The PDK used here is ASAP7 with modified .lib files: the timing, capacitance and power values were changed, while the .lef, .gds and wire RC files are unchanged. All results below are for the modified .lib, and differ from what the original PDK gives.

### src/rtl/cu_access_scheduler.sv
// cu_access_scheduler: round-robin, grant-locked arbiter between IFU and DFU for the shared CU command port
module cu_access_scheduler #(
  parameter int TIMEOUT_CYCLES = 1024,
  parameter int TO_WIDTH = 16
) (
  input  logic clk,
  input  logic rstn,
  input  logic ifu2ar_req,
  input  logic dfu2ar_req,
  input  logic ifu2ar_done,
  input  logic dfu2ar_done,
  input  logic cu2ar_busy,
  output logic ar2ifu_grant,
  output logic ar2dfu_grant,
  output logic ar_timeout,
  output logic ar_timeout_src,
  output logic [TO_WIDTH-1:0] ar_wd_count
);
  typedef enum logic [1:0] {IDLE, GNT_IFU, GNT_DFU, GAP} state_t;
  localparam logic [TO_WIDTH-1:0] TERM = TO_WIDTH'(TIMEOUT_CYCLES - 1);
  state_t state, state_nxt;
  logic last_owner;
  logic [TO_WIDTH-1:0] wd_count;
  logic timeout_q, timeout_src_q;
  logic granted, own_req, own_done, wd_term, release_gnt, wd_fire;
  // owner-relative release conditions; done wins over a coincident watchdog expiry
  always_comb begin
    granted = (state == GNT_IFU) || (state == GNT_DFU);
    own_req = (state == GNT_DFU) ? dfu2ar_req : ifu2ar_req;
    own_done = (state == GNT_DFU) ? dfu2ar_done : ifu2ar_done;
    wd_term = wd_count == TERM;
    release_gnt = granted && (own_done || !own_req || wd_term);
    wd_fire = release_gnt && wd_term && !own_done;
  end
  // state, watchdog, round-robin history and timeout flags
  always_ff @(posedge clk) begin
    if (!rstn) begin
      state <= IDLE;
      last_owner <= 1'b1;
      wd_count <= '0;
      timeout_q <= 1'b0;
      timeout_src_q <= 1'b0;
    end else begin
      state <= state_nxt;
      wd_count <= (granted && !release_gnt && wd_count != '1) ? wd_count + 1'b1 : '0;
      timeout_q <= wd_fire;
      if (wd_fire) timeout_src_q <= state == GNT_DFU;
      if (release_gnt) last_owner <= state == GNT_DFU;
    end
  end
  // next state: grant only from IDLE when CU is free, lock until release, one-cycle gap
  always_comb begin
    state_nxt = state;
    case (state)
      IDLE:
        if (!cu2ar_busy)
          state_nxt = (ifu2ar_req && (!dfu2ar_req || last_owner)) ? GNT_IFU :
                      dfu2ar_req ? GNT_DFU : IDLE;
      GNT_IFU, GNT_DFU: state_nxt = release_gnt ? GAP : state;
      GAP: state_nxt = IDLE;
    endcase
  end
  // outputs decoded straight from registers
  always_comb begin
    ar2ifu_grant = state == GNT_IFU;
    ar2dfu_grant = state == GNT_DFU;
    ar_timeout = timeout_q;
    ar_timeout_src = timeout_src_q;
    ar_wd_count = wd_count;
  end
endmodule

### config.mk
export PLATFORM = asap7
export DESIGN_NAME = cu_access_scheduler
export DESIGN_NICKNAME = d
export VERILOG_FILES = /design/src/rtl/cu_access_scheduler.sv
export SDC_FILE = /design/constraint.sdc
export NUM_CORES = 1
export LEC_CHECK = 0
export BUFFER_PORTS_ARGS = -buffer_cell BUFx3_ASAP7_75t_R
export CAP_MARGIN = 20
export CORE_AREA = 3 3 8.8 9
export CORNER = TC
export DETAILED_ROUTE_END_ITERATION = 8
export DIE_AREA = 0 0 11.8 12
export GPL_ROUTABILITY_DRIVEN = 0
export PLACE_DENSITY = 0.8
export SYNTH_ARGS = -nofsm -noshare
export SYNTH_HDL_FRONTEND = slang
export SYNTH_SLANG_ARGS = --single-unit
export TC_NLDM_LIB_FILES = /design/modified/asap7sc7p5t_AO_RVT_TT_nldm_211120.lib /design/modified/asap7sc7p5t_INVBUF_RVT_TT_nldm_220122.lib /design/modified/asap7sc7p5t_OA_RVT_TT_nldm_211120.lib /design/modified/asap7sc7p5t_SIMPLE_RVT_TT_nldm_211120.lib /design/modified/asap7sc7p5t_SEQ_RVT_TT_nldm_220123.lib
### constraint.sdc
# times in ps, capacitances in fF
create_clock -name clk -period 320 [get_ports clk]
set_clock_uncertainty 15 [all_clocks]
set_input_delay 32 -clock clk [delete_from_list [all_inputs] [get_ports clk]]
set_output_delay 32 -clock clk [all_outputs]
set_load 1 [all_outputs]
### asap7_excerpts/config.mk
# Some lines of asap7/config.mk
# A value set with ?= is a default, which the design's own settings replace.
export DONT_USE_CELLS          = *x1p*_ASAP7* *xp*_ASAP7*
export DONT_USE_CELLS          += SDF* ICG*
export MIN_ROUTING_LAYER       ?= M2
export MIN_CLK_ROUTING_LAYER   ?= M4
export MAX_ROUTING_LAYER       ?= M7
### asap7_excerpts/tech.lef
# Some lines of asap7/lef/asap7_tech_1x_201209.lef
LAYER M1
  TYPE ROUTING ;
  DIRECTION VERTICAL ;
  PITCH 0.036 ;
  WIDTH 0.018 ;
END M1
LAYER M2
  TYPE ROUTING ;
  DIRECTION HORIZONTAL ;
  WIDTH 0.018 ;
  PITCH 0.045 0.036 ;
END M2
LAYER M3
  TYPE ROUTING ;
  DIRECTION VERTICAL ;
  PITCH 0.036 ;
  WIDTH 0.018 ;
END M3
LAYER M4
  TYPE ROUTING ;
  DIRECTION HORIZONTAL ;
  PITCH 0.048 ;
  WIDTH 0.024 ;
END M4
LAYER M5
  TYPE ROUTING ;
  DIRECTION VERTICAL ;
  PITCH 0.048 ;
  WIDTH 0.024 ;
END M5
LAYER M6
  TYPE ROUTING ;
  DIRECTION HORIZONTAL ;
  PITCH 0.064 ;
  WIDTH 0.032 ;
END M6
LAYER M7
  TYPE ROUTING ;
  DIRECTION VERTICAL ;
  PITCH 0.064 ;
  WIDTH 0.032 ;
  TYPE ROUTING ;
  DIRECTION VERTICAL ;
END M7
# Some lines of asap7/lef/asap7sc7p5t_28_R_1x_220121a.lef
SITE asap7sc7p5t
  CLASS CORE ;
  SIZE 0.054 BY 0.270 ;
END asap7sc7p5t
### asap7_excerpts/setRC.tcl
# Some lines of asap7/setRC.tcl
# kohm/um and fF/um, for estimates until the routed wires are extracted.
set_layer_rc -layer M2 -resistance 4.62311E-02 -capacitance 1.84542E-01
set_layer_rc -layer M3 -resistance 3.63251E-02 -capacitance 1.53955E-01
set_layer_rc -layer M4 -resistance 2.03083E-02 -capacitance 1.89434E-01
set_layer_rc -layer M5 -resistance 1.93005E-02 -capacitance 1.71593E-01
set_layer_rc -layer M6 -resistance 1.18619E-02 -capacitance 1.76146E-01
set_layer_rc -layer M7 -resistance 1.25311E-02 -capacitance 1.47030E-01
set_wire_rc -signal -resistance 3.23151E-02 -capacitance 1.73323E-01
set_wire_rc -clock -resistance 5.13971E-02 -capacitance 1.44549E-01
### asap7_excerpts/modified/cells.lib
/* modified .lib: these are not the original PDK's values */
/* Excerpt of the modified library that the flow read. It holds, for a selection of cell families,
   the type with the most total area after synthesis of run 1. Some cells of the worst setup path
   after layout of run 1 are included. Delay tables are given for some arcs of that path, cut to the
   rows and columns near its slews and loads. Where several tables fit an arc's edges, the slowest
   sets its delay; tables that set no delay on this path are left out. Further tables are examples,
   with their first few index points only. All files have the units and conditions of the first.
   Other cells, attributes and tables are omitted. */
/* /design/modified/asap7sc7p5t_AO_RVT_TT_nldm_211120.lib (modified) */
library (asap7sc7p5t_AO_RVT_TT_nldm_211120) {
  delay_model : table_lookup;
  capacitive_load_unit (1,ff);
  leakage_power_unit : "1pW";
  time_unit : "1ps";
  voltage_unit : "1V";
  nom_voltage : 0.7;
  lu_table_template (delay_template_7x7_x1) {
    variable_1 : input_net_transition;
    variable_2 : total_output_net_capacitance;
  }
  cell (AOI211x1_ASAP7_75t_R) {
    area : 0.17496;
    leakage_power () {
      value : 56.6174;
    }
    pin (Y) {
      direction : output;
      function : "(!A1 * !B * !C) + (!A2 * !B * !C)";
    }
    pin (A1) {
      direction : input;
      capacitance : 1.15811;
    }
    pin (A2) {
      direction : input;
      capacitance : 1.27613;
    }
    pin (B) {
      direction : input;
      capacitance : 1.24175;
    }
    pin (C) {
      direction : input;
      capacitance : 1.35951;
    }
  }
  cell (AOI221x1_ASAP7_75t_R) {
    area : 0.20412;
    pin (Y) {
      direction : output;
      function : "(!A1 * !B1 * !C) + (!A1 * !B2 * !C) + (!A2 * !B1 * !C) + (!A2 * !B2 * !C)";
      timing () {
        related_pin : "A1";
        timing_sense : negative_unate;
        timing_type : combinational;
        when : "(A2 * !B1 * !B2 * !C)";
        cell_fall (delay_template_7x7_x1) {
          index_1 ("10, 20, 40");
          index_2 ("11.52, 23.04, 46.08");
          values ( \
            "54.9127, 100.104, 190.302", \
            "57.0032, 102.168, 192.327", \
            "61.85, 106.962, 197.018" \
          );
        }
      }
    }
    pin (A1) {
      direction : input;
      capacitance : 1.24401;
    }
    pin (A2) {
      direction : input;
      capacitance : 1.178;
    }
    pin (B1) {
      direction : input;
      capacitance : 1.24356;
    }
    pin (B2) {
      direction : input;
      capacitance : 1.18596;
    }
    pin (C) {
      direction : input;
      capacitance : 1.22565;
    }
  }
}
/* /design/modified/asap7sc7p5t_INVBUF_RVT_TT_nldm_220122.lib (modified) */
library (asap7sc7p5t_INVBUF_RVT_TT_nldm_211120) {
  lu_table_template (delay_template_7x7_x1) {
    variable_1 : input_net_transition;
    variable_2 : total_output_net_capacitance;
  }
  power_lut_template (power_template_7x7_x1) {
    variable_1 : input_transition_time;
    variable_2 : total_output_net_capacitance;
  }
  cell (BUFx6f_ASAP7_75t_R) {
    area : 0.1458;
    leakage_power () {
      value : 196.451;
    }
    pin (Y) {
      direction : output;
      function : "A";
      timing () {
        related_pin : "A";
        timing_sense : positive_unate;
        timing_type : combinational;
        cell_rise (delay_template_7x7_x1) {
          index_1 ("5, 10");
          index_2 ("2.88, 5.76, 11.52");
          values ( \
            "16.8922, 19.677, 24.5673", \
            "18.8829, 21.6619, 26.5592" \
          );
        }
      }
    }
    pin (A) {
      direction : input;
      capacitance : 1.61185;
    }
  }
  cell (INVx1_ASAP7_75t_R) {
    area : 0.04374;
    leakage_power () {
      value : 25.0678;
    }
    pin (Y) {
      direction : output;
      function : "!A";
      timing () {
        related_pin : "A";
        timing_sense : negative_unate;
        timing_type : combinational;
        cell_rise (delay_template_7x7_x1) {
          index_1 ("5, 10");
          index_2 ("0.72, 1.44, 2.88");
          values ( \
            "7.94322, 11.3174, 17.9118", \
            "10.0043, 13.3583, 19.9098" \
          );
        }
      }
      internal_power () {
        related_pin : "A";
        rise_power (power_template_7x7_x1) {
          index_1 ("5, 10");
          index_2 ("0.72, 1.44");
          values ( \
            "0.0984766, 0.101053", \
            "0.094152, 0.0965828" \
          );
        }
      }
    }
    pin (A) {
      direction : input;
      capacitance : 0.607529;
    }
  }
}
/* /design/modified/asap7sc7p5t_OA_RVT_TT_nldm_211120.lib (modified) */
library (asap7sc7p5t_OA_RVT_TT_nldm_211120) {
  lu_table_template (delay_template_7x7_x1) {
    variable_1 : input_net_transition;
    variable_2 : total_output_net_capacitance;
  }
  cell (OA211x2_ASAP7_75t_R) {
    area : 0.11664;
    pin (Y) {
      direction : output;
      function : "(A1 * B * C) + (A2 * B * C)";
      timing () {
        related_pin : "C";
        timing_sense : positive_unate;
        timing_type : combinational;
        when : "(A1 * A2 * B)";
        cell_fall (delay_template_7x7_x1) {
          index_1 ("80, 160");
          index_2 ("1.44, 2.88");
          values ( \
            "69.8595, 74.3659", \
            "94.2839, 99.2939" \
          );
        }
      }
    }
    pin (A1) {
      direction : input;
      capacitance : 0.488092;
    }
    pin (A2) {
      direction : input;
      capacitance : 0.516908;
    }
    pin (B) {
      direction : input;
      capacitance : 0.393812;
    }
    pin (C) {
      direction : input;
      capacitance : 0.404454;
    }
  }
  cell (OAI21x1_ASAP7_75t_R) {
    area : 0.11664;
    leakage_power () {
      value : 65.84;
    }
    pin (Y) {
      direction : output;
      function : "(!A1 * !A2) + (!B)";
    }
    pin (A1) {
      direction : input;
      capacitance : 1.1124;
    }
    pin (A2) {
      direction : input;
      capacitance : 0.952497;
    }
    pin (B) {
      direction : input;
      capacitance : 1.25069;
    }
  }
}
/* /design/modified/asap7sc7p5t_SIMPLE_RVT_TT_nldm_211120.lib (modified) */
library (asap7sc7p5t_SIMPLE_RVT_TT_nldm_211120) {
  lu_table_template (delay_template_7x7_x1) {
    variable_1 : input_net_transition;
    variable_2 : total_output_net_capacitance;
  }
  power_lut_template (power_template_7x7_x1) {
    variable_1 : input_transition_time;
    variable_2 : total_output_net_capacitance;
  }
  cell (AND3x2_ASAP7_75t_R) {
    area : 0.10206;
    leakage_power () {
      value : 126.247;
    }
    pin (Y) {
      direction : output;
      function : "(A * B * C)";
      timing () {
        related_pin : "A";
        timing_sense : positive_unate;
        timing_type : combinational;
        cell_rise (delay_template_7x7_x1) {
          index_1 ("5, 10, 20");
          index_2 ("1.44, 2.88, 5.76");
          values ( \
            "25.8204, 29.8873, 36.6252", \
            "27.0937, 31.2601, 38.0266", \
            "29.8281, 33.8695, 40.6017" \
          );
        }
      }
      internal_power () {
        related_pin : "C";
        rise_power (power_template_7x7_x1) {
          index_1 ("5, 10");
          index_2 ("1.44, 2.88, 5.76");
          values ( \
            "0.149374, 0.154163, 0.161566", \
            "0.14647, 0.151288, 0.158644" \
          );
        }
      }
    }
    pin (A) {
      direction : input;
      capacitance : 0.702645;
    }
    pin (B) {
      direction : input;
      capacitance : 0.655458;
    }
    pin (C) {
      direction : input;
      capacitance : 0.695096;
    }
  }
  cell (NAND2x1_ASAP7_75t_R) {
    area : 0.08748;
    leakage_power () {
      value : 64.7772;
    }
    pin (Y) {
      direction : output;
      function : "(!A) + (!B)";
      timing () {
        related_pin : "A";
        timing_sense : negative_unate;
        timing_type : combinational;
        cell_rise (delay_template_7x7_x1) {
          index_1 ("5, 10, 20");
          index_2 ("0.72, 1.44");
          values ( \
            "6.64134, 8.53843", \
            "7.7392, 9.69856", \
            "10.0804, 12.0029" \
          );
        }
      }
    }
    pin (A) {
      direction : input;
      capacitance : 1.40606;
    }
    pin (B) {
      direction : input;
      capacitance : 1.40627;
    }
  }
  cell (NOR3x1_ASAP7_75t_R) {
    area : 0.16038;
    leakage_power () {
      value : 45.9061;
    }
    pin (Y) {
      direction : output;
      function : "(!A * !B * !C)";
      timing () {
        related_pin : "B";
        timing_sense : negative_unate;
        timing_type : combinational;
        cell_rise (delay_template_7x7_x1) {
          index_1 ("10, 20, 40");
          index_2 ("0.72, 1.44, 2.88");
          values ( \
            "8.05543, 9.88596, 13.5023", \
            "9.56264, 11.5446, 15.1887", \
            "11.5475, 13.9407, 18.1969" \
          );
        }
      }
    }
    pin (A) {
      direction : input;
      capacitance : 1.39479;
    }
    pin (B) {
      direction : input;
      capacitance : 1.3549;
    }
    pin (C) {
      direction : input;
      capacitance : 1.30931;
    }
  }
  cell (OR2x2_ASAP7_75t_R) {
    area : 0.08748;
    leakage_power () {
      value : 106.632;
    }
    pin (Y) {
      direction : output;
      function : "(A) + (B)";
    }
    pin (A) {
      direction : input;
      capacitance : 0.562456;
    }
    pin (B) {
      direction : input;
      capacitance : 0.578048;
    }
  }
  cell (OR5x1_ASAP7_75t_R) {
    area : 0.11664;
    pin (Y) {
      direction : output;
      function : "(A) + (B) + (C) + (D) + (E)";
      timing () {
        related_pin : "A";
        timing_sense : positive_unate;
        timing_type : combinational;
        cell_fall (delay_template_7x7_x1) {
          index_1 ("40, 80");
          index_2 ("2.88, 5.76, 11.52");
          values ( \
            "52.7064, 63.9039, 83.026", \
            "61.4817, 72.6995, 91.6146" \
          );
        }
      }
    }
    pin (A) {
      direction : input;
      capacitance : 0.573494;
    }
    pin (B) {
      direction : input;
      capacitance : 0.52133;
    }
    pin (C) {
      direction : input;
      capacitance : 0.519487;
    }
    pin (D) {
      direction : input;
      capacitance : 0.520186;
    }
    pin (E) {
      direction : input;
      capacitance : 0.561598;
    }
  }
  cell (XNOR2x2_ASAP7_75t_R) {
    area : 0.16038;
    leakage_power () {
      value : 160.845;
    }
    pin (Y) {
      direction : output;
      function : "(A * B) + (!A * !B)";
      timing () {
        related_pin : "A";
        timing_sense : positive_unate;
        timing_type : combinational;
        when : "B";
        cell_rise (delay_template_7x7_x1) {
          index_1 ("5, 10");
          index_2 ("1.44, 2.88");
          values ( \
            "22.1207, 25.8538", \
            "23.287, 27.0197" \
          );
        }
      }
    }
    pin (A) {
      direction : input;
      capacitance : 0.953202;
    }
    pin (B) {
      direction : input;
      capacitance : 0.921541;
    }
  }
}
/* /design/modified/asap7sc7p5t_SEQ_RVT_TT_nldm_220123.lib (modified) */
library (asap7sc7p5t_SEQ_RVT_TT_nldm_220123) {
  lu_table_template (delay_template_7x7) {
    variable_1 : input_net_transition;
    variable_2 : total_output_net_capacitance;
  }
  power_lut_template (passive_power_template_7x1) {
    variable_1 : input_transition_time;
  }
  cell (DFFHQNx1_ASAP7_75t_R) {
    area : 0.2916;
    leakage_power () {
      value : 153.924;
    }
    pin (QN) {
      direction : output;
      function : "IQN";
      timing () {
        related_pin : "CLK";
        timing_sense : non_unate;
        timing_type : rising_edge;
        cell_fall (delay_template_7x7) {
          index_1 ("20, 40, 80");
          index_2 ("2.88, 5.76");
          values ( \
            "67.7916, 80.9671", \
            "73.757, 86.9348", \
            "81.9626, 95.1485" \
          );
        }
      }
    }
    pin (CLK) {
      direction : input;
      capacitance : 0.541199;
      internal_power () {
        when : "(!D * !QN)";
        fall_power (passive_power_template_7x1) {
          index_1 ("5, 10, 20");
          values ( \
            "0.591052, 0.587517, 0.581441" \
          );
        }
      }
    }
    pin (D) {
      direction : input;
      capacitance : 0.637057;
    }
    ff (IQN,IQNN) {
      clocked_on : "CLK";
      next_state : "!D";
    }
  }
}
The following results are with the modified .lib, not the original.
Word-level counts from Yosys, hierarchy flattened. Cells that the tools add are included.

Word-level logic and storage cells: 38. Bits of input ports: 7. Register bits: 21.

$add $sub $neg: 1. Equal/unequal tests: 7. Reduce and logical (&&, ||, !) cells: 18. Multiplexer cells: 7.

Operators with widths (number): adder 16 x 1 -> 16 bit (second input constant) (1); == test 16 x 10 -> 1 bit (second input constant) (1); != test 16 bit (second input constant) (1); two-way mux 2 bit (4); logical AND 1 bit (6); one-hot mux 2 bit (3 select lines) (1); == test 2 bit (second input constant) (2); zero test 1 bit (4); logical OR 1 bit (4); != test 2 bit (second input constant) (2); AND reduction 2 bit (2); == test 2 x 1 -> 1 bit (second input constant) (1); zero test 2 bit (1); two-way mux 1 bit (2); OR reduction 2 bit (1).

Logic depth before layout (Yosys ltp). Gate-level depths: netlist of run 1.

Depth after elaboration: 10. Gate-level depth with buffers: 6. Gate-level depth less buffers: 4.

Worst setup path before layout of run 1. OpenSTA, ideal clock, no wires.

Path kind: reg-to-reg. Start point: register state[0]. End point: register wd_count[11], in the netlist ar_wd_count[11]. Data arrival time: 249.6 ps. Path slack: 33.8 ps. Required time: 283.3 ps. Stages on the path, launching flop included: 7. Path buffers: 2. Cell sequence: DFFHQNx1 -> BUFx3 -> INVx3 -> OR4x1 -> AOI221x1 -> BUFx3 -> AND4x2.

Longest elaborated chain between the ends: 10. Elaborated cells between the ends (all ways): 13.

RTL lines: start: declaration (RTL line 21) `state_t state, state_nxt;`; start signal: assignment (RTL line 44) `state <= state_nxt;`; == test 2 bit (RTL line 28, 29, 30); two-way mux 1 bit (RTL line 29) `own_req = (state == GNT_DFU) ? dfu2ar_req : ifu2ar_req;`; zero test 1 bit (RTL line 32) `release_gnt = granted && (own_done || !own_req || wd_term);`; logical OR 1 bit (2 in series) (RTL line 32); logical AND 1 bit (RTL line 32); zero test 1 bit (RTL line 45) `wd_count <= (granted && !release_gnt && wd_count != '1) ? wd_count + 1'b1 : '0;`; logical AND 1 bit (*) (2 in series) (RTL line 45); AND reduction 2 bit (no source line) (*); end signal: assignment (RTL line 45); end: declaration (RTL line 23) `logic [TO_WIDTH-1:0] wd_count;`.

Every way passes the cells marked *; elsewhere a longest branch is shown, timed or not. A chain may end at the register's enable or synchronous reset.

Final worst setup path of run 1.
Start point: register wd_count[0], in the netlist ar_wd_count[0]. End point: register wd_count[13], in the netlist ar_wd_count[13].

Longest elaborated chain between the ends: 7. Elaborated cells between the ends (all ways): 9.

RTL lines: branches (longest 7 deep; another with adder 16 x 1 -> 16 bit).

Several ways; the timed one is not identified.

Use of the excerpt's cells after synthesis of run 1.
Cells by type: DFFHQNx1 (number 21, area 6.124 sq um); INVx1 (number 24, area 1.050 sq um); AND3x2 (number 10, area 1.021 sq um); OAI21x1 (number 7, area 0.816 sq um); XNOR2x2 (number 5, area 0.802 sq um); OA211x2 (number 5, area 0.583 sq um); AOI211x1 (number 2, area 0.350 sq um); NAND2x1 (number 4, area 0.350 sq um); OR2x2 (number 4, area 0.350 sq um); NOR3x1 (number 2, area 0.321 sq um); BUFx6f (number 2, area 0.292 sq um); AOI221x1 (number 1, area 0.204 sq um); OR5x1 (number 1, area 0.117 sq um); other types (20) (number 42, area 4.564 sq um); all cells (number 130, area 16.942 sq um).

Worst setup path after layout of run 1, arc by arc. Extracted parasitics: loads include the wires, and delays are computed at the effective capacitance, not at the whole load.

Path kind: reg-to-reg. Clock arrival at the launching flip-flop: 58.1 ps.

Arcs: DFFHQNx1 (arc CLK -> QN, edges rise -> fall, input wire delay 0.0 ps, input transition 44.9 ps, load capacitance 3.99 fF, arc delay 79.7 ps, arrival at the output 137.9 ps); OR5x1 (arc A -> Y, edges fall -> fall, input wire delay 0.2 ps, input transition 46.2 ps, load capacitance 3.67 fF, arc delay 57.0 ps, arrival at the output 195.0 ps); NOR3x1 (arc B -> Y, edges fall -> rise, input wire delay 0.3 ps, input transition 35.7 ps, load capacitance 2.31 fF, arc delay 15.8 ps, arrival at the output 211.1 ps); AOI221x1 (arc A1 -> Y, edges rise -> fall, input wire delay 0.3 ps, input transition 19.5 ps, load capacitance 11.72 fF, arc delay 56.4 ps, arrival at the output 267.9 ps); OA211x2 (arc C -> Y, edges fall -> fall, input wire delay 2.9 ps, input transition 113.6 ps, load capacitance 0.80 fF, arc delay 78.0 ps, arrival at the output 348.7 ps).

Data arrival time: 348.8 ps. Required time: 362.5 ps. Path slack: 13.7 ps.

The following results are with the modified .lib, not the original.
==> flow_summary.ini, run 1 <==
[synthesis]
synth_area_leaders = DFFHQNx1 36%, INVx1 6.2%, AND3x2 6.0%
netlist.area_leader.share_pct = 36.1
synthFlopType = DFFHQNx1
yosysSeqAreaShare_pct = 36.1
synthTopCellsByCount = 24 x INVx1, 21 x DFFHQNx1, 10 x AND3x2
synth_compound_area_share_pct = 20.7
synthAdderAreaFrac_pct = 0
synth.distinct_cells = 33
yosysWarnings = 1
yosysMostFrequentCell = INVx1
postSynthCellCount = 130
synth_comb_area_leader = simple AND/OR/NAND/NOR gates
yosys.area_share.simple_pct = 26.3
syn_area_per_cell_um2 = 0.130
synth_area_leader_cell = DFFHQNx1
synth_nets = 137
async_flop_share_pct = 0
ys_ff_latch = 21
syn_area_um2 = 16.9
synth-xor-area-share_pct = 6.63

[job]
drv_cap = 0

[power]
p_sw_share_pct = 30.1
p_int_w = 0.000104
pwr-share-seq_pct = 58.4
p_comb_share_pct = 19.0
switchingPower_w = 0.0000448
pwr-share-clk_pct = 22.6
peakVddDrop_v = 0.00362
power_density_nw_per_um2 = 7070
power_leakage_nw = 13.0

[layout]
nFillCells = 164
stdcell_count = 207
antenna_cells = 0
nNetsFinal = 173
drive_gt1_share_pct = 50.3
area_delta_synth_final_pct = 23.9

[sta]
rsz0062_at_grt = no
worst_pin_slew_ps = 115
drv_slew = 0
slew_headroom_pct = 64.1
finalCriticalPeriod_ps = 306
fmax_ghz = 3.26
setup_viol = 0
setup_tns_ps = 0
hold_viol = 0
period_share_pct = 95.7

[global_route]
grt.overflow.total = 0
grt_usage_pct = 3.02
grt_pass1_wl_um = 563
grt_max_degree = 15
grt_pass1_vias = 1188

[floorplanning]
dieArea_um2 = 142
rows = 21
die_x_um = 11.8
io-pin-count = 27
coreArea_um2 = 32.5
die_h_um = 12
initial_utilization_pct = 52.2

[routing]
first_pass_iters = 2
vias = 1269
routedWlPerCell_um = 1.70
routed_wl_um = 351
drcViolationCount = 0
ant_nets = 0
avgViaCountPerCell = 6.13
drtIter0Drc = 43

[cts]
h-tree-depth = 1
clkLatencyLatePin_ps = 58
clk_pin_slew_ps = 45
cts.path.max_buffers = 2
cts_num_sinks = 21
root_buffer = BUFx2
cts_tree = built
cts_buffers = 3

[worst_hold_path]
min_path_type = in2reg

[worst_setup_path]
path_class = reg2reg
path_max_fanout = 14
r2r_slack_ps = 14
cp_data_required_time_ps = 362
critical_path_arrival_ps = 349
cp-end-kind = flip-flop
cp-start-kind = flip-flop

[placed_design]
dp.final_hpwl_um = 291
io_buffers = 26
placed_cells = 198

[status]
status = finished, final reports clean
-- registers in the layout (all words and copies together) (netlist names) --
name	flops
state	2
ar_timeout	1
ar_wd_count	16
ar_timeout_src	1
last_owner	1
-- cells by family (layout without fill, tap and decap cells) --
group | Yosys count | count (layout)
xor gates and xnor gates | 7 | 7
AOI/OAI and AO/OA | 26 | 26
and+or+nand+nor | 45 | 45
buffers and inverters | 31 | 66
DFF | 21 | 21
-- cell usage in the layout (no fill, tap or decap), types with 3 or more instances in the layout --
| cell type | n |
|---|---|
| AND4x1 | 3 |
| AO21x1 | 3 |
| DFFHQNx1 | 20 |
| OR4x1 | 3 |
| XNOR2x2 | 5 |
| AND3x1 | 5 |
| BUFx3 | 32 |
| OR3x1 | 4 |
| AND2x2 | 3 |
| OA211x2 | 5 |
| BUFx2 | 8 |
| NAND2x1 | 4 |
| OA21x2 | 3 |
| AND3x2 | 10 |
| INVx1 | 25 |
| OR2x2 | 4 |
| OAI21x1 | 7 |
-- path summary, 6_finish.rpt --
kind                        from               to  cells past startpoint
hold reg to reg   ar_wd_count[9]   ar_wd_count[9]                      2
setup reg to reg  ar_wd_count[0]  ar_wd_count[13]                      4
hold / removal        ifu2ar_req       last_owner                      5
setup / recovery  ar_wd_count[0]  ar_wd_count[13]                      4
-- critical path, cell delays in order (launching register included) --
cell	delay, ps
DFFHQNx1	80
OR5x1	57
NOR3x1	16
AOI221x1	56
OA211x2	78
-- timing repair --
item                                    4_1_cts  5_1_grt
gates resized for setup                       0        1
hold buffers                                  5        0
endpoints found under the setup margin        0        3
hold endpoints to repair                      4        0
setup buffers                                 0        0
-- area by class of cell --
class	count	area, um2	area share [%]
Sequential cell	21	6.14	29.2
Clock inverter	1	0.0437	0.208
Tap cell	42	1.22	5.83
Multi-Input combinational cell	78	9.08	43.3
Inverter	25	1.12	5.35
Clock buffer	3	0.219	1.04
Timing Repair Buffer	37	3.16	15.1
-- through the flow --
stage	instance area [um2]	utilization, %	hold slack [ps]	power, W	setup WS [ps]
after CTS	21.0	64.6	2.05	0.000149	2.72
after global placement	20.4	62.7	50.6	0.000117	14.5
after floorplan	16.9	-	35.5	0.000112	33.8
after global routing	21.0	64.7	2.36	0.000153	5.59
after detailed placement	20.4	62.7	51.1	0.000117	8.12
final	21.0	64.7	3.02	0.000148	13.7
-- power by group through the flow --
stage / clock network (W) / logic, W / registers [W]
after floorplan: 0 / 0.0000237 / 0.0000878
final: 0.0000335 / 0.0000282 / 0.0000867
after global routing: 0.0000362 / 0.0000296 / 0.0000870
after global placement: 0 / 0.0000263 / 0.0000902
after detailed placement: 0 / 0.0000267 / 0.0000903
after CTS: 0.0000340 / 0.0000283 / 0.0000866
-- routing by layer --
layer  vias to the layer above  routed length, um  global-route usage [%]
M2                         675                122                    5.85
M4                          21                 38                    1.96
M1                         513                  -                       -
M7                           -                  0                       0
M3                          60                164                    5.62
M6                           0                  0                       0
M5                           0                 25                    1.45
Power figures use the tool's default switching activity.
==> run 2: changes to the inputs <==
- clock period: 320 -> 350 ps (I/O delays scaled with it)
The following results are with the modified .lib, not the original.
==> run 2 against run 1 <==
- largest cell class unchanged
- largest power group unchanged
- worst hold slack improved by 0.16 ps
- power decreased by 8.4%
- wire length increased by 0.57%
- first-iteration DRC count decreased by 4.7%
- register-to-register slack improved by 25 ps
- via count decreased by 2.6%
- non-clock buffer count decreased by 4
- clock power decreased by 6.9%
- global-route usage about the same
- sequential power decreased by 9.1%
- maximum frequency decreased by 1.7%
- sequential share of layout area increased by 0.42 points
==> flow_summary.ini, run 2 (synthesis gave the netlist of run 1 again) <==
[layout]
drive_gt1_share_pct = 48.4
final_cell_mix = 29 x BUFx3, 25 x INVx1, 21 x DFFHQNx1, 10 x AND3x2
largest_reg_flops = 16
antenna_cells = 0
final_common_cell = BUFx3
fin_util_pct = 63.6
stdcell_count = 203
area_delta_synth_final_pct = 21.9
nNetsFinal = 169

[sta]
finalCriticalPeriod_ps = 312
period_share_pct = 89.0
setup_viol = 0
drv_slew = 0
setup_tns_ps = 0
rsz0062_at_grt = no
worst_pin_slew_ps = 83.6
hold_viol = 0
slew_headroom_pct = 73.9
fmax_ghz = 3.21

[worst_setup_path]
cp-start-kind = flip-flop
path_max_fanout = 10
cp_top_family = flip-flops
slowest_delay_ps = 97
crit_chain = INVx1 -> AO211x2 -> AOI221x1 -> BUFx3 -> AND4x2
cp-end-kind = flip-flop
crit_buf_inv = 2
cpMaxStageDelayCell = DFFHQNx1
path_class = reg2reg
critical_path_arrival_ps = 342
cp_data_required_time_ps = 381

[routing]
routedWlPerCell_um = 1.74
first_pass_iters = 2
routed_wl_um = 353
avgViaCountPerCell = 6.09
ant_nets = 0
vias = 1236
drtIter0Drc = 41
drcViolationCount = 0

[power]
power_leakage_nw = 12.6
power_density_nw_per_um2 = 6590
peakVddDrop_v = 0.00331

[cts]
clk_pin_slew_ps = 46
cts_num_sinks = 21
cts.path.max_buffers = 2
cts_buffers = 3
clkLatencyLatePin_ps = 59
h-tree-depth = 1
root_buffer = BUFx2
cts_tree = built
cts_resized = 0

[worst_hold_path]
min_path_type = in2reg

[status]
status = finished, final reports clean

[floorplanning]
io-pin-count = 27
rows = 21
initial_utilization_pct = 52.2
die_x_um = 11.8
die_h_um = 12
coreArea_um2 = 32.5
dieArea_um2 = 142

[global_route]
grt_usage_pct = 3.03
grt_max_degree = 17
grt_pass1_vias = 1198
grt.overflow.total = 0
grt_pass1_wl_um = 556

[placed_design]
io_buffers = 26
placed_cells = 193
dp.final_hpwl_um = 285

[job]
drv_cap = 0
-- run 2: where the power goes --
group | switching [W] | total (W) | leakage, nW | internal [W]
sequential | 0.00000318 | 0.0000788 | 3.09 | 0.0000756
combinational | 0.0000141 | 0.0000260 | 9.41 | 0.0000119
clock | 0.0000242 | 0.0000312 | 0.111 | 0.00000701
-- run 2: area by class of cell --
| type | instances | area, um2 |
|---|---|---|
| Fill cell | 175 | 11.8 |
| Multi-Input combinational cell | 78 | 9.08 |
| Sequential cell | 21 | 6.12 |
| Timing Repair Buffer | 33 | 2.83 |
| Tap cell | 42 | 1.22 |
| Inverter | 25 | 1.12 |
| Clock buffer | 3 | 0.219 |
| Clock inverter | 1 | 0.0437 |
-- run 2: metal layers --
| layer | part of all wire, % | up-vias | track usage [%] | wire, um |
|---|---|---|---|---|
| M7 | 0 | - | 0 | 0 |
| M6 | 0 | 0 | 0 | 0 |
| M5 | 7.4 | 0 | 1.64 | 26 |
| M4 | 9.9 | 21 | 1.90 | 35 |
| M3 | 46 | 55 | 5.75 | 163 |
| M2 | 36 | 655 | 5.62 | 128 |
| M1 | - | 505 | - | - |
-- run 2: path summary, 6_finish.rpt --
path                        from             end  slack [ps]  depth (start not counted)
setup / recovery        state[1]  ar_wd_count[4]          38                          5
hold / removal        ifu2ar_req      last_owner           3                          5
setup reg to reg        state[1]  ar_wd_count[4]          38                          5
hold reg to reg   ar_wd_count[9]  ar_wd_count[9]          55                          2
-- run 2: worst register-to-register path, stage delays in order, from the launching register on --
cell,delay [ps]
DFFHQNx1,97
INVx1,37
AO211x2,28
AOI221x1,40
BUFx3,45
AND4x2,35
-- run 2: per-stage QoR --
step / total power (W) / hold WS (ps) / cell area [um2] / setup WS [ps]
CTS: 0.000136 / 1.90 / 20.5 / 9.08
finish: 0.000136 / 3.18 / 20.6 / 38.4
floorplan: 0.000102 / 38.5 / 16.9 / 63.8
detailed placement: 0.000106 / 55.1 / 19.9 / 11.6
global placement: 0.000106 / 53.3 / 19.9 / 18.0
global route: 0.000140 / 2.73 / 20.6 / 29.4
-- run 2: timing repair --
item,4_1_cts,5_1_grt
setup buffers,0,2
hold buffers,4,0
setup endpoints to repair,0,2
endpoints found under the hold margin,4,0
==> run 3: changes to the inputs <==
- ABC_AREA: unset -> 1
- CORE_AREA: 3 3 8.8 9 -> 3 3 9.1 9.3
- DIE_AREA: 0 0 11.8 12 -> 0 0 12.1 12.3
- PLACE_DENSITY: 0.8 -> 0.82
- TNS_END_PERCENT: unset -> 20
The following results are with the modified .lib, not the original.
==> run 3 against run 2 <==
- worst hold slack lost 0.95 ps
- synthesized area is 15% higher
- synthesized cell count is 15% higher
- wire length rose by 3.1%
- final area up 13%
- non-clock buffer count is 3 lower
- utilization is 1.1 points higher
==> flow_summary.ini, run 3 <==
[layout]
antenna_cells = 0
drive_gt1_share_pct = 35.2
nFillCells = 184
stdcell_count = 226
fin_util_pct = 64.7
nNetsFinal = 190
final_area_um2 = 23.3
area_delta_synth_final_pct = 18.9
final_cell_mix = 26 x BUFx3, 24 x NOR2x1, 23 x INVx1, 21 x DFFHQNx1, 18 x NOR3x1
final_common_cell = BUFx3
largest_reg_flops = 16

[sta]
setup_viol = 0
drv_slew = 0
finalCriticalPeriod_ps = 273
setup_tns_ps = 0
worst_pin_slew_ps = 89.6
slew_headroom_pct = 72.0
rsz0062_at_grt = no
hold_ws_ps = 2.24
hold_viol = 0
period_share_pct = 78.1
fmax_ghz = 3.66

[floorplanning]
die_h_um = 12.3
coreArea_um2 = 35.9
io-pin-count = 27
dieArea_um2 = 149
rows = 22
initial_utilization_pct = 54.4
die_x_um = 12.1

[worst_hold_path]
hold_start = dfu2ar_req
min_path_type = in2reg

[cts]
cts_tree = built
root_buffer = BUFx2
clkLatencyLatePin_ps = 59
h-tree-depth = 1
cts_num_sinks = 21
cts_setup_buffers = 0
cts.path.max_buffers = 2
cts_buffers = 3
clk_pin_slew_ps = 46

[power]
switchingPower_w = 0.0000719
p_sw_share_pct = 41.2
pwr-share-seq_pct = 48.8
power_density_nw_per_um2 = 7520
peakVddDrop_v = 0.00299
power_leakage_nw = 12.2
pwr-share-clk_pct = 18.0
p_comb_share_pct = 33.2
p_int_w = 0.000103

[placed_design]
dp.final_hpwl_um = 303
io_buffers = 26
dpl_cell_area_um2 = 22.7
placed_cells = 218

[synthesis]
synth_area_leaders = DFFHQNx1 31%, NOR3x1 15%, NOR2x1 11%
yosysMostFrequentCell = NOR2x1
syn_area_per_cell_um2 = 0.130
netlist.area_leader.share_pct = 31.3
syn_area_um2 = 19.6
ys_ff_latch = 21
synthTopCellsByCount = 24 x NOR2x1, 22 x INVx1, 21 x DFFHQNx1
async_flop_share_pct = 0
yosysWarnings = 1
synth_area_leader_cell = DFFHQNx1
synth.distinct_cells = 26
postSynthCellCount = 150
synth_nets = 157
yosysSeqAreaShare_pct = 31.3
synthFlopType = DFFHQNx1

[worst_setup_path]
cpMaxStageDelayCell = DFFHQNx1
cp_top_family = flip-flops
critical_path_arrival_ps = 223
path_class = reg2out
crit_chain = INVx4 -> NOR2x2 -> BUFx3
cp_data_required_time_ps = 300
worstSetupStartpoint = state[0]
crit_buf_inv = 2
cp-end-kind = output pin
cp-start-kind = flip-flop
rr_startpoint = state[0]
slowest_delay_ps = 97
path_max_fanout = 7

[global_route]
grt_pass1_vias = 1230
grt_pass1_wl_um = 596
grt_usage_pct = 3.05
grt_max_degree = 15
grt.overflow.total = 0

[routing]
drtIter0Drc = 21
avgViaCountPerCell = 5.52
drcViolationCount = 0
vias = 1247
m2_length_um = 137
ant_nets = 0
routed-wl-m3_um = 168
routed_wl_um = 364
route.m4.wl_um = 37
routedWlPerCell_um = 1.61
first_pass_iters = 2

[status]
status = finished, final reports clean

[job]
drv_cap = 0
run 3: cell count changes in the layout (fill, tap and decap cells not counted), moves of 3 or more:
| cell | previous run | this run |
|---|---|---|
| INVx2 | 0 | 3 |
| XOR2x2 | 2 | 10 |
| NAND2x1 | 4 | 14 |
| XNOR2x2 | 5 | 1 |
| NOR2x1 | 1 | 24 |
| OA211x2 | 5 | 0 |
| OAI21x1 | 7 | 1 |
| NOR3x1 | 2 | 18 |
| BUFx3 | 29 | 26 |
| AND3x2 | 10 | 0 |
| OR3x1 | 4 | 1 |
| OR2x2 | 4 | 0 |
run 3: final cells by class:
cell class | count | area (um2) | area share (%)
Clock buffer | 3 | 0.219 | 0.940
Clock inverter | 1 | 0.0437 | 0.188
Inverter | 27 | 1.37 | 5.89
Multi-Input combinational cell | 100 | 11.6 | 50.1
Sequential cell | 21 | 6.12 | 26.3
Tap cell | 44 | 1.28 | 5.52
Timing Repair Buffer | 30 | 2.57 | 11.0
run 3: final timing paths:
path / end / slack (ps) / cells past startpoint
hold / removal: state[1] / 2 / 6
setup reg to reg: ar_wd_count[2] / 86 / 8
setup / recovery: ar2dfu_grant / 77 / 3
hold reg to reg: last_owner / 41 / 1
run 3: cells by family (layout without fill, tap and decap cells):
logic type	count (synthesis)	in the layout	share of synthesized area, %
xor gates and xnor gates	11	11	9.02
DFF	21	21	31.3
buffers and inverters	29	61	9.10
AOI/OAI and AO/OA	13	13	6.64
and+or+nand+nor	76	76	43.9
run 3: metal layers:
metal	share of wire (%)	vias to the layer above	global-route usage, %
M7	0	-	0
M4	10	20	1.98
M2	38	644	6.06
M1	-	528	-
M6	0	0	0
M5	5.5	0	1.12
M3	46	55	5.77
run 3: metrics by stage:
step	worst slack (ps)	total power (W)
floorplan	91.9	0.000140
global placement	101	0.000146
detailed placement	95.4	0.000146
CTS	76.6	0.000175
global route	67.4	0.000181
finish	76.6	0.000175
run 3: what timing repair did:
| action | in CTS | in global routing |
|---|---|---|
| hold endpoints to repair | 4 | 1 |
| resized for setup | 0 | 0 |
| hold buffers | 3 | 1 |
| endpoints found under the setup margin | 0 | 0 |
run 3: worst min-delay path, cell delays in order:
cell and delay (ps):
BUFx3 19, AO21x1 18, AOI21x1 9, NOR3x1 9, NOR2x1 6, NOR2x1 5
run 3: power by group through the flow:
stage	clock, W	combinational (W)	sequential [W]
after floorplan	0	0.0000516	0.0000884
after global placement	0	0.0000568	0.0000887
after detailed placement	0	0.0000573	0.0000888
after global routing	0.0000343	0.0000612	0.0000858
final	0.0000315	0.0000580	0.0000853
after CTS	0.0000318	0.0000584	0.0000853
